## src/rtl/led_cube_pkg.sv

```systemverilog
// Shared types and sizing helpers for the LED cube frame sequencer.
package led_cube_pkg;

  typedef enum logic [2:0] {
    IDLE  = 3'd0,
    FETCH = 3'd1,
    LOAD  = 3'd2,
    SHOW  = 3'd3,
    BLANK = 3'd4
  } seq_state_t;

  localparam int DEFAULT_N = 4;

  typedef logic [DEFAULT_N*DEFAULT_N-1:0] cube_layer_t;

  // Bits needed to hold values 0..count-1, never less than one bit.
  function automatic int cnt_width(input int count);
    if (count <= 1) begin
      return 1;
    end else begin
      return $clog2(count);
    end
  endfunction

endpackage

```

## src/rtl/led_cube_dwell_timer.sv

```systemverilog
// Loadable down-counter that times the SHOW and BLANK dwell periods.
module led_cube_dwell_timer #(
  parameter int W = 4
) (
  input  logic         clk,
  input  logic         rst,
  input  logic         load,
  input  logic [W-1:0] load_value,
  output logic         expired
);

  logic [W-1:0] count;

  // Counts down to zero and holds; a load restarts the dwell.
  always_ff @(posedge clk) begin
    if (rst) begin
      count <= '0;
    end else if (load) begin
      count <= load_value;
    end else if (count != '0) begin
      count <= count - W'(1);
    end else begin
      count <= count;
    end
  end

  assign expired = (count == '0);

endmodule

```

## src/rtl/led_cube_frame_sequencer.sv

```systemverilog
// Multi-frame LED cube scanner: fetches each layer from frame memory,
// shows it for a dwell, blanks, and steps through layers, scans and frames.
module led_cube_frame_sequencer
  import led_cube_pkg::*;
#(
  parameter int N            = 4,
  parameter int NUM_FRAMES   = 8,
  parameter int LAYER_TICKS  = 1000,
  parameter int BLANK_TICKS  = 10,
  parameter int FRAME_REPEAT = 50
) (
  input  logic                                  CLOCK_50,
  input  logic                                  rst,
  input  logic                                  start,
  input  logic                                  stop,
  input  logic                                  loop,
  output logic                                  rd_en,
  output logic [cnt_width(NUM_FRAMES*N)-1:0]    rd_addr,
  input  logic [N*N-1:0]                        rd_data,
  output logic [N-1:0]                          layer_sel,
  output logic [N*N-1:0]                        col_data,
  output logic [cnt_width(NUM_FRAMES)-1:0]      frame_idx,
  output logic                                  busy,
  output logic                                  done
);

  localparam int AW   = cnt_width(NUM_FRAMES*N);
  localparam int FW   = cnt_width(NUM_FRAMES);
  localparam int LW   = cnt_width(N);
  localparam int SW   = cnt_width(FRAME_REPEAT);
  localparam int TMAX = (LAYER_TICKS > BLANK_TICKS) ? LAYER_TICKS : BLANK_TICKS;
  localparam int TW   = cnt_width(TMAX);
  localparam logic [TW-1:0] SHOW_LOAD  = TW'(LAYER_TICKS - 1);
  localparam logic [TW-1:0] BLANK_LOAD = TW'((BLANK_TICKS > 0) ? BLANK_TICKS - 1 : 0);

  seq_state_t    state;
  logic [LW-1:0] layer;
  logic [SW-1:0] scan;
  logic [LW-1:0] nxt_layer;
  logic [SW-1:0] nxt_scan;
  logic [FW-1:0] nxt_frame;
  logic [AW-1:0] nxt_addr;
  logic          seq_finish;
  logic          step_end;
  logic          timer_load;
  logic [TW-1:0] timer_value;
  logic          timer_expired;

  led_cube_dwell_timer #(.W(TW)) u_dwell (
    .clk        (CLOCK_50),
    .rst        (rst),
    .load       (timer_load),
    .load_value (timer_value),
    .expired    (timer_expired)
  );

  // Next layer/scan/frame position and whether the sequence ends here.
  always_comb begin
    nxt_layer  = layer + LW'(1);
    nxt_scan   = scan;
    nxt_frame  = frame_idx;
    seq_finish = 1'b0;
    if (layer == LW'(N - 1)) begin
      nxt_layer = '0;
      if (scan == SW'(FRAME_REPEAT - 1)) begin
        nxt_scan = '0;
        if (frame_idx == FW'(NUM_FRAMES - 1)) begin
          nxt_frame  = '0;
          seq_finish = !loop;
        end else begin
          nxt_frame = frame_idx + FW'(1);
        end
      end else begin
        nxt_scan = scan + SW'(1);
      end
    end else begin
      nxt_scan = scan;
    end
    nxt_addr = AW'(int'(nxt_frame) * N + int'(nxt_layer));
  end

  // Dwell timer is armed one cycle ahead of each SHOW and BLANK window.
  always_comb begin
    step_end    = 1'b0;
    timer_load  = 1'b0;
    timer_value = SHOW_LOAD;
    if (state == LOAD) begin
      timer_load  = 1'b1;
      timer_value = SHOW_LOAD;
    end else if (state == SHOW && timer_expired) begin
      timer_load  = (BLANK_TICKS != 0);
      timer_value = BLANK_LOAD;
      step_end    = (BLANK_TICKS == 0);
    end else if (state == BLANK && timer_expired) begin
      step_end = 1'b1;
    end else begin
      timer_load = 1'b0;
    end
  end

  // Sequencer state machine with registered outputs.
  always_ff @(posedge CLOCK_50) begin
    if (rst || stop) begin
      state     <= IDLE;
      layer     <= '0;
      scan      <= '0;
      frame_idx <= '0;
      rd_en     <= 1'b0;
      rd_addr   <= '0;
      layer_sel <= '0;
      col_data  <= '0;
      busy      <= 1'b0;
      done      <= 1'b0;
    end else begin
      case (state)
        IDLE: begin
          done <= 1'b0;
          if (start) begin
            state   <= FETCH;
            rd_en   <= 1'b1;
            rd_addr <= '0;
            busy    <= 1'b1;
          end else begin
            state <= IDLE;
          end
        end
        FETCH: begin
          rd_en <= 1'b0;
          state <= LOAD;
        end
        LOAD: begin
          col_data  <= rd_data;
          layer_sel <= N'(1) << layer;
          state     <= SHOW;
        end
        SHOW: begin
          if (timer_expired) begin
            layer_sel <= '0;
            col_data  <= '0;
            state     <= BLANK;
          end else begin
            state <= SHOW;
          end
        end
        BLANK: begin
          state <= BLANK;
        end
        default: begin
          state <= IDLE;
          busy  <= 1'b0;
        end
      endcase
      // End of a layer step overrides the per-state next state above.
      if (step_end) begin
        layer     <= nxt_layer;
        scan      <= nxt_scan;
        frame_idx <= nxt_frame;
        if (seq_finish) begin
          state <= IDLE;
          busy  <= 1'b0;
          done  <= 1'b1;
        end else begin
          state   <= FETCH;
          rd_en   <= 1'b1;
          rd_addr <= nxt_addr;
        end
      end
    end
  end

endmodule
```

## config.mk

```make
export PLATFORM = ihp-sg13g2
export DESIGN_NAME = led_cube_frame_sequencer
export DESIGN_NICKNAME = d
export VERILOG_FILES = /design/src/rtl/led_cube_pkg.sv /design/src/rtl/led_cube_dwell_timer.sv /design/src/rtl/led_cube_frame_sequencer.sv
export SDC_FILE = /design/constraint.sdc
export NUM_CORES = 1
export LEC_CHECK = 0
export ABC_AREA = 1
export BUFFER_PORTS_ARGS = -buffer_cell sg13g2_buf_4
export CORE_MARGIN = 22
export CORE_UTILIZATION = 30
export DETAILED_ROUTE_END_ITERATION = 12
export GPL_TIMING_DRIVEN = 0
export MAX_ROUTING_LAYER = Metal4
export PLACE_DENSITY = 0.5
export SETUP_SLACK_MARGIN = 0.1
export SLEW_MARGIN = 20
export SYNTH_ARGS = -nofsm -noshare
export SYNTH_HDL_FRONTEND = slang
export SYNTH_HIERARCHICAL = 1
export SYNTH_SLANG_ARGS = --single-unit
```

## constraint.sdc

```tcl
create_clock -name CLOCK_50 -period 1.65 [get_ports CLOCK_50]
set_input_delay 0.33 -clock CLOCK_50 [delete_from_list [all_inputs] [get_ports CLOCK_50]]
set_output_delay 0.33 -clock CLOCK_50 [all_outputs]
set_load 0.01 [all_outputs]
```

---- Word level (Yosys, flattened, before mapping) ----
Index checks and enable logic that the tools add are counted.
operators by class
  shift-type cells ........................ 1
  eq/ne operators ......................... 8
  reductions and logical operators ........ 12
  add/sub/neg operators ................... 5
  mux-type cells .......................... 41
operators by type and width
  kind                                                                   count
  10-bit two-way mux                                                     4
  16-bit case mux with 2 select lines                                    1
  5-bit two-way mux                                                      4
  1-bit two-way mux                                                      19
  16-bit two-way mux                                                     1
  3-bit two-way mux                                                      5
  3-bit case mux with 5 select lines                                     1
  10-bit logical NOT                                                     1
  10-bit nonzero test                                                    1
  10-bit by 1-bit subtractor with 10-bit output (second input constant)  1
  4-bit case mux with 2 select lines                                     1
  6-bit by 1-bit adder with 6-bit output (second input constant)         1
  3-bit by 2-bit == test with 1-bit output (second input constant)       2
  3-bit == test (second input constant)                                  2
  6-bit == test (second input constant)                                  1
  6-bit two-way mux                                                      1
  5-bit by 2-bit adder with 5-bit output                                 1
  4-bit two-way mux                                                      1
  1-bit case mux with 2 select lines                                     2
  2-bit AND reduction                                                    2
  2-bit nonzero test                                                     2
  4-bit OR reduction                                                     1
  1-bit by 2-bit << shifter with 4-bit output (first input constant)     1
  3-bit by 1-bit adder with 3-bit output (second input constant)         1
  9 further kinds                                                        10
storage, ports and cells
  bits in registers ....................... 52
  output and inout bits ................... 31
  logic and storage cells ................. 78

---- Longest topological paths before layout ----
Gate-level depths: netlist of run 1.
  depth in word-level cells ............... 7
  gate-level depth with buffers ........... 13
  mapped depth without buffers ............ 12

---- Cells and area by module ----
The synthesis of run 1 kept the hierarchy.
by module, submodules not included
  module                    times used  area each (µm²)  seq. area each (µm²)  cells an instance
  led_cube_frame_sequencer  1           3488.4           2057.5                211
  led_cube_dwell_timer      1           1068.7           489.9                 79

---- Worst setup path after synthesis of run 1 ----
No wires, ideal clock.
  kind .................................... register to register
  start ................................... reg u_dwell.count[0]
  end ..................................... reg u_dwell.count[0]
  setup time .............................. 0.130 ns
  path buffers ............................ 2
  data arrival time ....................... 1.397 ns
  period minus slack after synthesis ...... 1.527 ns
  stages on the path, launching flop included .. 12
  data required time ...................... 1.520 ns
  slack ................................... 0.123 ns
  cells stage by stage .................... dfrbpq_1 -> nor2_2 -> nand4_1 -> nor3_2 -> nand3_1 -> nor2_2 -> inv_1 -> a21oi_1 -> buf_8 -> buf_1 -> a21oi_1 -> nor3_1
on the way
  word-level cells in the longest chain between the ends .. 5
  elaborated cells on any way between the ends .. 9
  classes of those cells .................. add/sub: 1; mux: 4; reduce/logical: 4
RTL lines
  item                                                             RTL line                        source
  start: declaration                                               led_cube_dwell_timer.sv:12      logic [W-1:0] count;
  start signal: assignment                                         led_cube_dwell_timer.sv:19      count <= load_value;
  start signal: assignment                                         led_cube_dwell_timer.sv:21      count <= count - W'(1);
  start signal: assignment                                         led_cube_dwell_timer.sv:23      count <= count;
  10-bit logical NOT *                                             led_cube_dwell_timer.sv:27      assign expired = (count == '0);
  via timer_expired                                                led_cube_frame_sequencer.sv:47  logic timer_expired;
  1-bit logical AND *                                              led_cube_frame_sequencer.sv:90  end else if (state == SHOW && timer_expired) begin
  1-bit two-way mux *                                              led_cube_frame_sequencer.sv:90
  1-bit two-way mux *                                              led_cube_frame_sequencer.sv:87  if (state == LOAD) begin
  via timer_load                                                   led_cube_frame_sequencer.sv:45  logic timer_load;
  10-bit two-way mux / 2-bit nonzero test (equally long branches)  --
Mark *: on every way through the listed nets, which the timed path passes. The rest lies on a longest branch. The select of a mux whose other input is x is not followed.
A chain may end at the register's enable or synchronous reset.

---- Worst setup path after layout of run 1 ----
  start ................................... reg u_dwell.count[4]
  end ..................................... reg u_dwell.count[0]
The elaborated chain is that of the path after synthesis.

==> results of run 1 <==
power groups by stage:
stage	clock network [mW]	logic (mW)	registers (mW)
floorplan	0	0.347	1.90
global placement	0	0.450	1.90
detailed placement	0	0.460	1.90
CTS	0.518	0.526	1.88
global route	0.565	0.812	1.89
finish	0.493	0.727	1.88
cell type report:
| cell class | instances | area, µm² |
|---|---|---|
| Multi-Input combinational cell | 192 | 1820 |
| Inverter | 32 | 218 |
| Clock buffer | 9 | 131 |
| Fill cell | 930 | 8290 |
| Timing Repair Buffer | 95 | 1260 |
| Buffer | 11 | 174 |
| Tie cell | 54 | 392 |
| Clock inverter | 4 | 21.8 |
| Sequential cell | 52 | 2550 |
per-layer routing:
layer / vias up / GRT usage, %
Metal5: - / -
Metal2: 1004 / 11.4
Metal4: 0 / 0
Metal3: 33 / 7.88
Metal1: 1267 / -
flip-flops by register name (all words and copies together), names as in the netlist:
register       flops
done               1
rd_addr            5
frame_idx          3
scan               6
layer              2
state              3
busy               1
u_dwell/count     10
col_data          16
rd_en              1
layer_sel          4
placed cells by master, fill, tap and decap left out:
cell	instances
buf_4	62
tiehi	53
dfrbpq_1	49
nand2_1	37
buf_1	36
nor2_1	35
inv_1	30
a21oi_1	25
a22oi_1	19
nor2_2	16
nand3_1	16
nor3_2	8
a21oi_2	7
buf_2	7
nand2_2	6
nor3_1	6
buf_8	5
nor2b_1	5
buf_16	5
o21ai_1	4
inv_4	3
nand4_1	3
dfrbpq_2	3
inv_8	2
inv_2	1
nand3b_1	1
nor4_2	1
a21o_1	1
nand2b_2	1
tielo	1
xnor2_1	1
through the flow:
step           power (mW)  instance area (µm²)  util [%]  hold slack (ps)
2_1_floorplan        2.24                 4930         -              295
4_1_cts              2.92                 6070      40.8              222
5_1_grt              3.27                 6570      44.2              213
6_report             3.10                 6570      44.2              237
3_5_place_dp         2.36                 5740      38.6              304
3_3_place_gp         2.35                 5670      38.1              298
final timing paths:
path | slack [ps] | cells after the start | to | start
setup / recovery | 100 | 14 | u_dwell/count[0] | u_dwell/count[4]
hold / removal | 240 | 2 | u_dwell/count[9] | rst
setup reg to reg | 100 | 14 | u_dwell/count[0] | u_dwell/count[4]
hold reg to reg | 310 | 2 | layer_sel[0] | layer_sel[0]
Yosys cell counts (2+ instances only):
cell type and n:
nand2_2 4, nor3_2 4, nand3_1 16, nor2_2 4
nor3_1 10, dfrbpq_1 52, a22oi_1 19, nor2_1 47
tiehi 2, nand4_1 3, inv_1 30, o21ai_1 4
nand2_1 39, buf_1 10, a21oi_1 32, nor2b_1 5
timing repair:
item | 4_1_cts | 5_1_grt
setup buffers | 9 | 25
cloned | 0 | 0
gates resized for setup | 22 | 50
setup endpoints to repair | 51 | 51
pin swaps | 8 | 19
hold buffers | 0 | 0
logic make-up (layout without fill, tap and decap cells):
logic type / count (synthesis) / after routing / synth area share [%]
compound gates: 56 / 56 / 12.0
other cells: 3 / 54 / 0.478
buf+inv: 43 / 151 / 6.33
xor+xnor: 1 / 1 / 0.319
flops: 52 / 52 / 55.9
simple gates: 135 / 135 / 25.0
critical path, cell delays in order (launching register included):
cell,delay (ps)
dfrbpq_2,200
inv_1,40
nand4_1,130
buf_2,120
nor3_2,70
nand3_1,130
nor2_2,100
inv_2,50
a21oi_2,100
buf_8,100
buf_16,70
buf_16,70
buf_16,70
nor3_2,50
nor3_2,100
==> impl_results.md, run 1 <==
* Die Wd at 167 µm
* Skew final at approximately 5.6 ps
* CP Max Fanout at 8
* TritonCTS Buffers at 9
* Vias per std cell at 5.13
* First-pass detailed-route iteration total at 4
* Psw at 717 µW
* Kind of start point of the critical path: flop
* Detailed-placement wirelength estimate at roughly 7.0 mm
* Area grow syn2layout at 44.2%
* Top_reg_cell synth: dfrbpq_1
* Final ANT Viol Nets at 0
* Maxcap violations at 0
* Post-layout nets at 468
* Clk pwr share at between 10% and 20%
* Tot GR Track Use at around 6.5%
* I/O Pins at between 50 and 60
* Tapcell count at 0
* Post-route setup slack at 104 ps
* Clock-pin transition on the worst setup and hold timing paths at around 50 ps
* Die Ht at 167 µm
* Req. time, crit path at 1760 ps
* Post-synth top area share at a little under three fifths
* Net Sw Frac at approximately 23%
* Core Box Area at between 10000 and 15000 µm²
* Outcome: completed
* Max frequency at 647 MHz
* Vias in the first global route at 2375
* Wire per inst at 21.5 µm
* Seq pwr share at 60.7%
* Sequential fraction of the synthesis area at 55.9%
* Top post-synthesis cells by area: dfrbpq_1 (56%), nor2_1 (7.5%), a21oi_1 (6.4%)
* PD cells at 472 nW/µm²
* VDD IR max at 0.00707 V
* Dpl ws at -468 ps
* Max-slew violations at 0
* Post-synth top area cell: dfrbpq_1
* Remaining global-route overflow at 0
* Slew headroom at 89.5%
* Antenna violations before repair at 0
* Logic pwr share at a little under a quarter
* Routed wl Metal4 at 170 µm
* Internal at 2.39 mW
* Via count at roughly 2300
* Post-Route WL at 9.65 mm
* Clk sinks at 52
* Worst-Skew Late Latency at 240 ps
* Initial core utilization at 30.7%
* Synthesized area at 4560 µm²
* Gate Count Post-Synth at 290
* Largest net degree at the start of global routing at 9
* Worst setup EP type: flop
* Highest Signal Layer: Metal4
* Final setup TNS at 0 ps
* Yosys cell types at 25
* FF+latch count, synth at 52
* # DRC at 0
* Syn. warnings at 4
* Post-Place Cells at between 400 and 500
* CTS Buffer Depth at 2
* TritonCTS clock tree: built
* Non-Filler Instances at roughly 450
* Full die area at 28000 µm²
* Max-fanout violation count at 0
* Metal3 wire length at 4.43 mm
* Count of input and output buffers at 51
* Initial DRC count at 139
* RePlAce Congestion at around 0.64
* Worst-Margin Slew at between 200 and 300 ps
* Wl on Metal2 at 5.05 mm
* CTS H-Tree Depth at 3
* RSZ-0062 raised after global routing: true
* Syn Area/Cell at roughly 16 µm²
* CTS root buffer: buf_4
* First-pass GRT wire length at between 10 and 15 mm
* Final min period at between 1500 and 2000 ps
* Row cnt at 32
* Worst path arrival time at around 1700 ps
* LEAKAGE at 551 nW
* Period utilisation layout at 93.7%
* Share of post-route cells with drive strength above 1 at 28.3%
* # diodes at 0
* Hold Fails Final Rpt at 0
* Critical path class: reg2reg
* Hold Crit Class: in2reg
* Final setup fails at 0
Power figures use the tool's default switching activity.
==> run 2: changes to the inputs <==
Settings changed: ABC_CLOCK_PERIOD_IN_PS set to 1550, CORE_UTILIZATION 30 to 50, PLACE_DENSITY 0.5 to 0.74.
Clock period 1.65 ns to 1.55 ns, I/O delays scaled along.
==> impl_results.md, run 2 (same netlist as run 1, synthesis figures left out) <==
* Worst-Skew Late Latency at 240 ps
* RSZ-0062 raised after global routing: true
* Count of input and output buffers at between 50 and 60
* Post-Route WL at 9.80 mm
* Critical path class: reg2reg
* Largest Register: col_data
* Number of flip-flops in the largest register at 16
* Row cnt at 25
* Worst path arrival time at 1750 ps
* Via count at 2301
* Wire per inst at 22.2 µm
* PD cells at 494 nW/µm²
* Cell mode on critical path: nor2_2
* Die Ht at 139 µm
* Die Wd at 139 µm
* Period utilisation layout at 105%
* Outcome: finished, violations left
* Tapcell count at 0
* # diodes at 0
* CTS H-Tree Depth at 3
* Hold Buf Count CTS at 0
* Kind of start point of the critical path: flop
* Full die area at just under 20000 µm²
* Remaining global-route overflow at 0
* Max-fanout violation count at 0
* First-pass GRT wire length at ~14 mm
* Crit path largest cell delay at around 200 ps
* Buf/Inv on CP at 4
* Post-layout instance area at 6660 µm²
* CP Max Fanout at 8
* Critical Path, Cell by Cell: nor2_2 > nand4_1 > nor3_2 > nand3_1 > nor2_2 > buf_2 > buf_1 > nand2_2 > nor2_2 > inv_4 > nand2_2 > inv_2 > a21oi_2 > nor2_2
* Hold Fails Final Rpt at 0
* VDD IR max at 0.00768 V
* TritonCTS clock tree: built
* Post-layout nets at 460
* Req. time, crit path at between 1500 and 2000 ps
* Worst-Margin Slew at approximately 270 ps
* Vias per std cell at 5.22
* Post-route setup slack at -74.4 ps
* # DRC at 0
* Cell family with most CP delay: simple AND/OR/NAND/NOR gates
* CTS Buffer Depth at 2
* Commonest non-fill, non-tap cells in the layout: buf_4 (60), tiehi (53), dfrbpq_1 (49), nor2_1 (38), inv_1 (29)
* Detailed-placement wirelength estimate at 6.76 mm
* Clk sinks at 52
* Clock-pin transition on the worst setup and hold timing paths at 60 ps
* Worst setup EP type: flop
* Slew headroom at 89.1%
* Largest net degree at the start of global routing at 9
* Hold Crit Class: in2reg
* Maxcap violations at 0
* I/O Pins at 52
* Initial DRC count at 137
* TritonCTS Buffers at 9
* Antenna violations before repair at 0
* Skew final at about 9.9 ps
* Final min period at 1620 ps
* Initial core utilization at 50.7%
* Total power at 3.29 mW
* Post-Place Cells at 402
* First-pass detailed-route iteration total at 4
* CTS root buffer: buf_4
* LEAKAGE at 196 nW
* Commonest non-fill, non-tap cell in the layout: buf_4
* Placed cell area at ~5700 µm²
* Max-slew violations at 0
* Failing checks: negative setup slack
* Share of post-route cells with drive strength above 1 at 33.1%
* Top flop regs: col_data (16), u_dwell/count (10), scan (6)
* RePlAce Congestion at around 0.65
* Tot GR Track Use at a little under a tenth
* Final setup fails at 16
* Non-Filler Instances at 441
* Area grow syn2layout at 46.2%
* Max frequency at just over 600 MHz
* Slowest CP cell: dfrbpq_1
* Final ANT Viol Nets at 0
* Vias in the first global route at 2306
* Core Box Area at ~9000 µm²
-- run 2: path summary, 6_finish.rpt --
kind               startpoint               end  slack, ps  depth (start not counted)
min                       rst  u_dwell/count[9]        230                          2
min reg2reg              done              done        310                          2
max          u_dwell/count[1]  u_dwell/count[8]        -70                         14
max reg2reg  u_dwell/count[1]  u_dwell/count[8]        -70                         14
-- run 2: cell type report --
| type | instances | area [µm²] |
|---|---|---|
| fill | 394 | 2320 |
| inverter | 32 | 220 |
| sequential | 52 | 2550 |
| buffer | 11 | 169 |
| timing repair buffer | 87 | 1280 |
| clock buffer | 9 | 131 |
| clock inverter | 4 | 21.8 |
| tie | 54 | 392 |
| multi-input combinational | 192 | 1900 |
-- run 2: what timing repair did --
action,CTS,global route
gates resized for setup,51,40
endpoints found under the setup margin,52,52
setup buffers,18,8
hold endpoints to repair,0,0
pin swaps,22,25
-- run 2: metal layers --
metal	vias up	wire length, µm	GRT usage [%]
Metal3	44	4020	10.1
Metal2	1017	5550	17.0
Metal1	1240	-	-
Metal4	0	232	0
Metal5	-	0	-
-- run 2: metrics by stage --
step / hold slack (ps) / util (%) / TNS, ps / worst slack, ps
after CTS: 226 / 71.0 / 0 / 0.0669
final: 229 / 74.2 / -542 / -74.4
after global routing: 205 / 74.2 / -4690 / -174
after detailed placement: 298 / 64.0 / -11200 / -563
after floorplan: 295 / - / 0 / 68.2
after global placement: 294 / 63.2 / -4830 / -196
-- run 2: power breakdown --
part | switching, mW | internal, mW
Sequential | 0.0438 | 1.96
Combinational | 0.439 | 0.329
Clock | 0.293 | 0.222
Total | 0.776 | 2.51
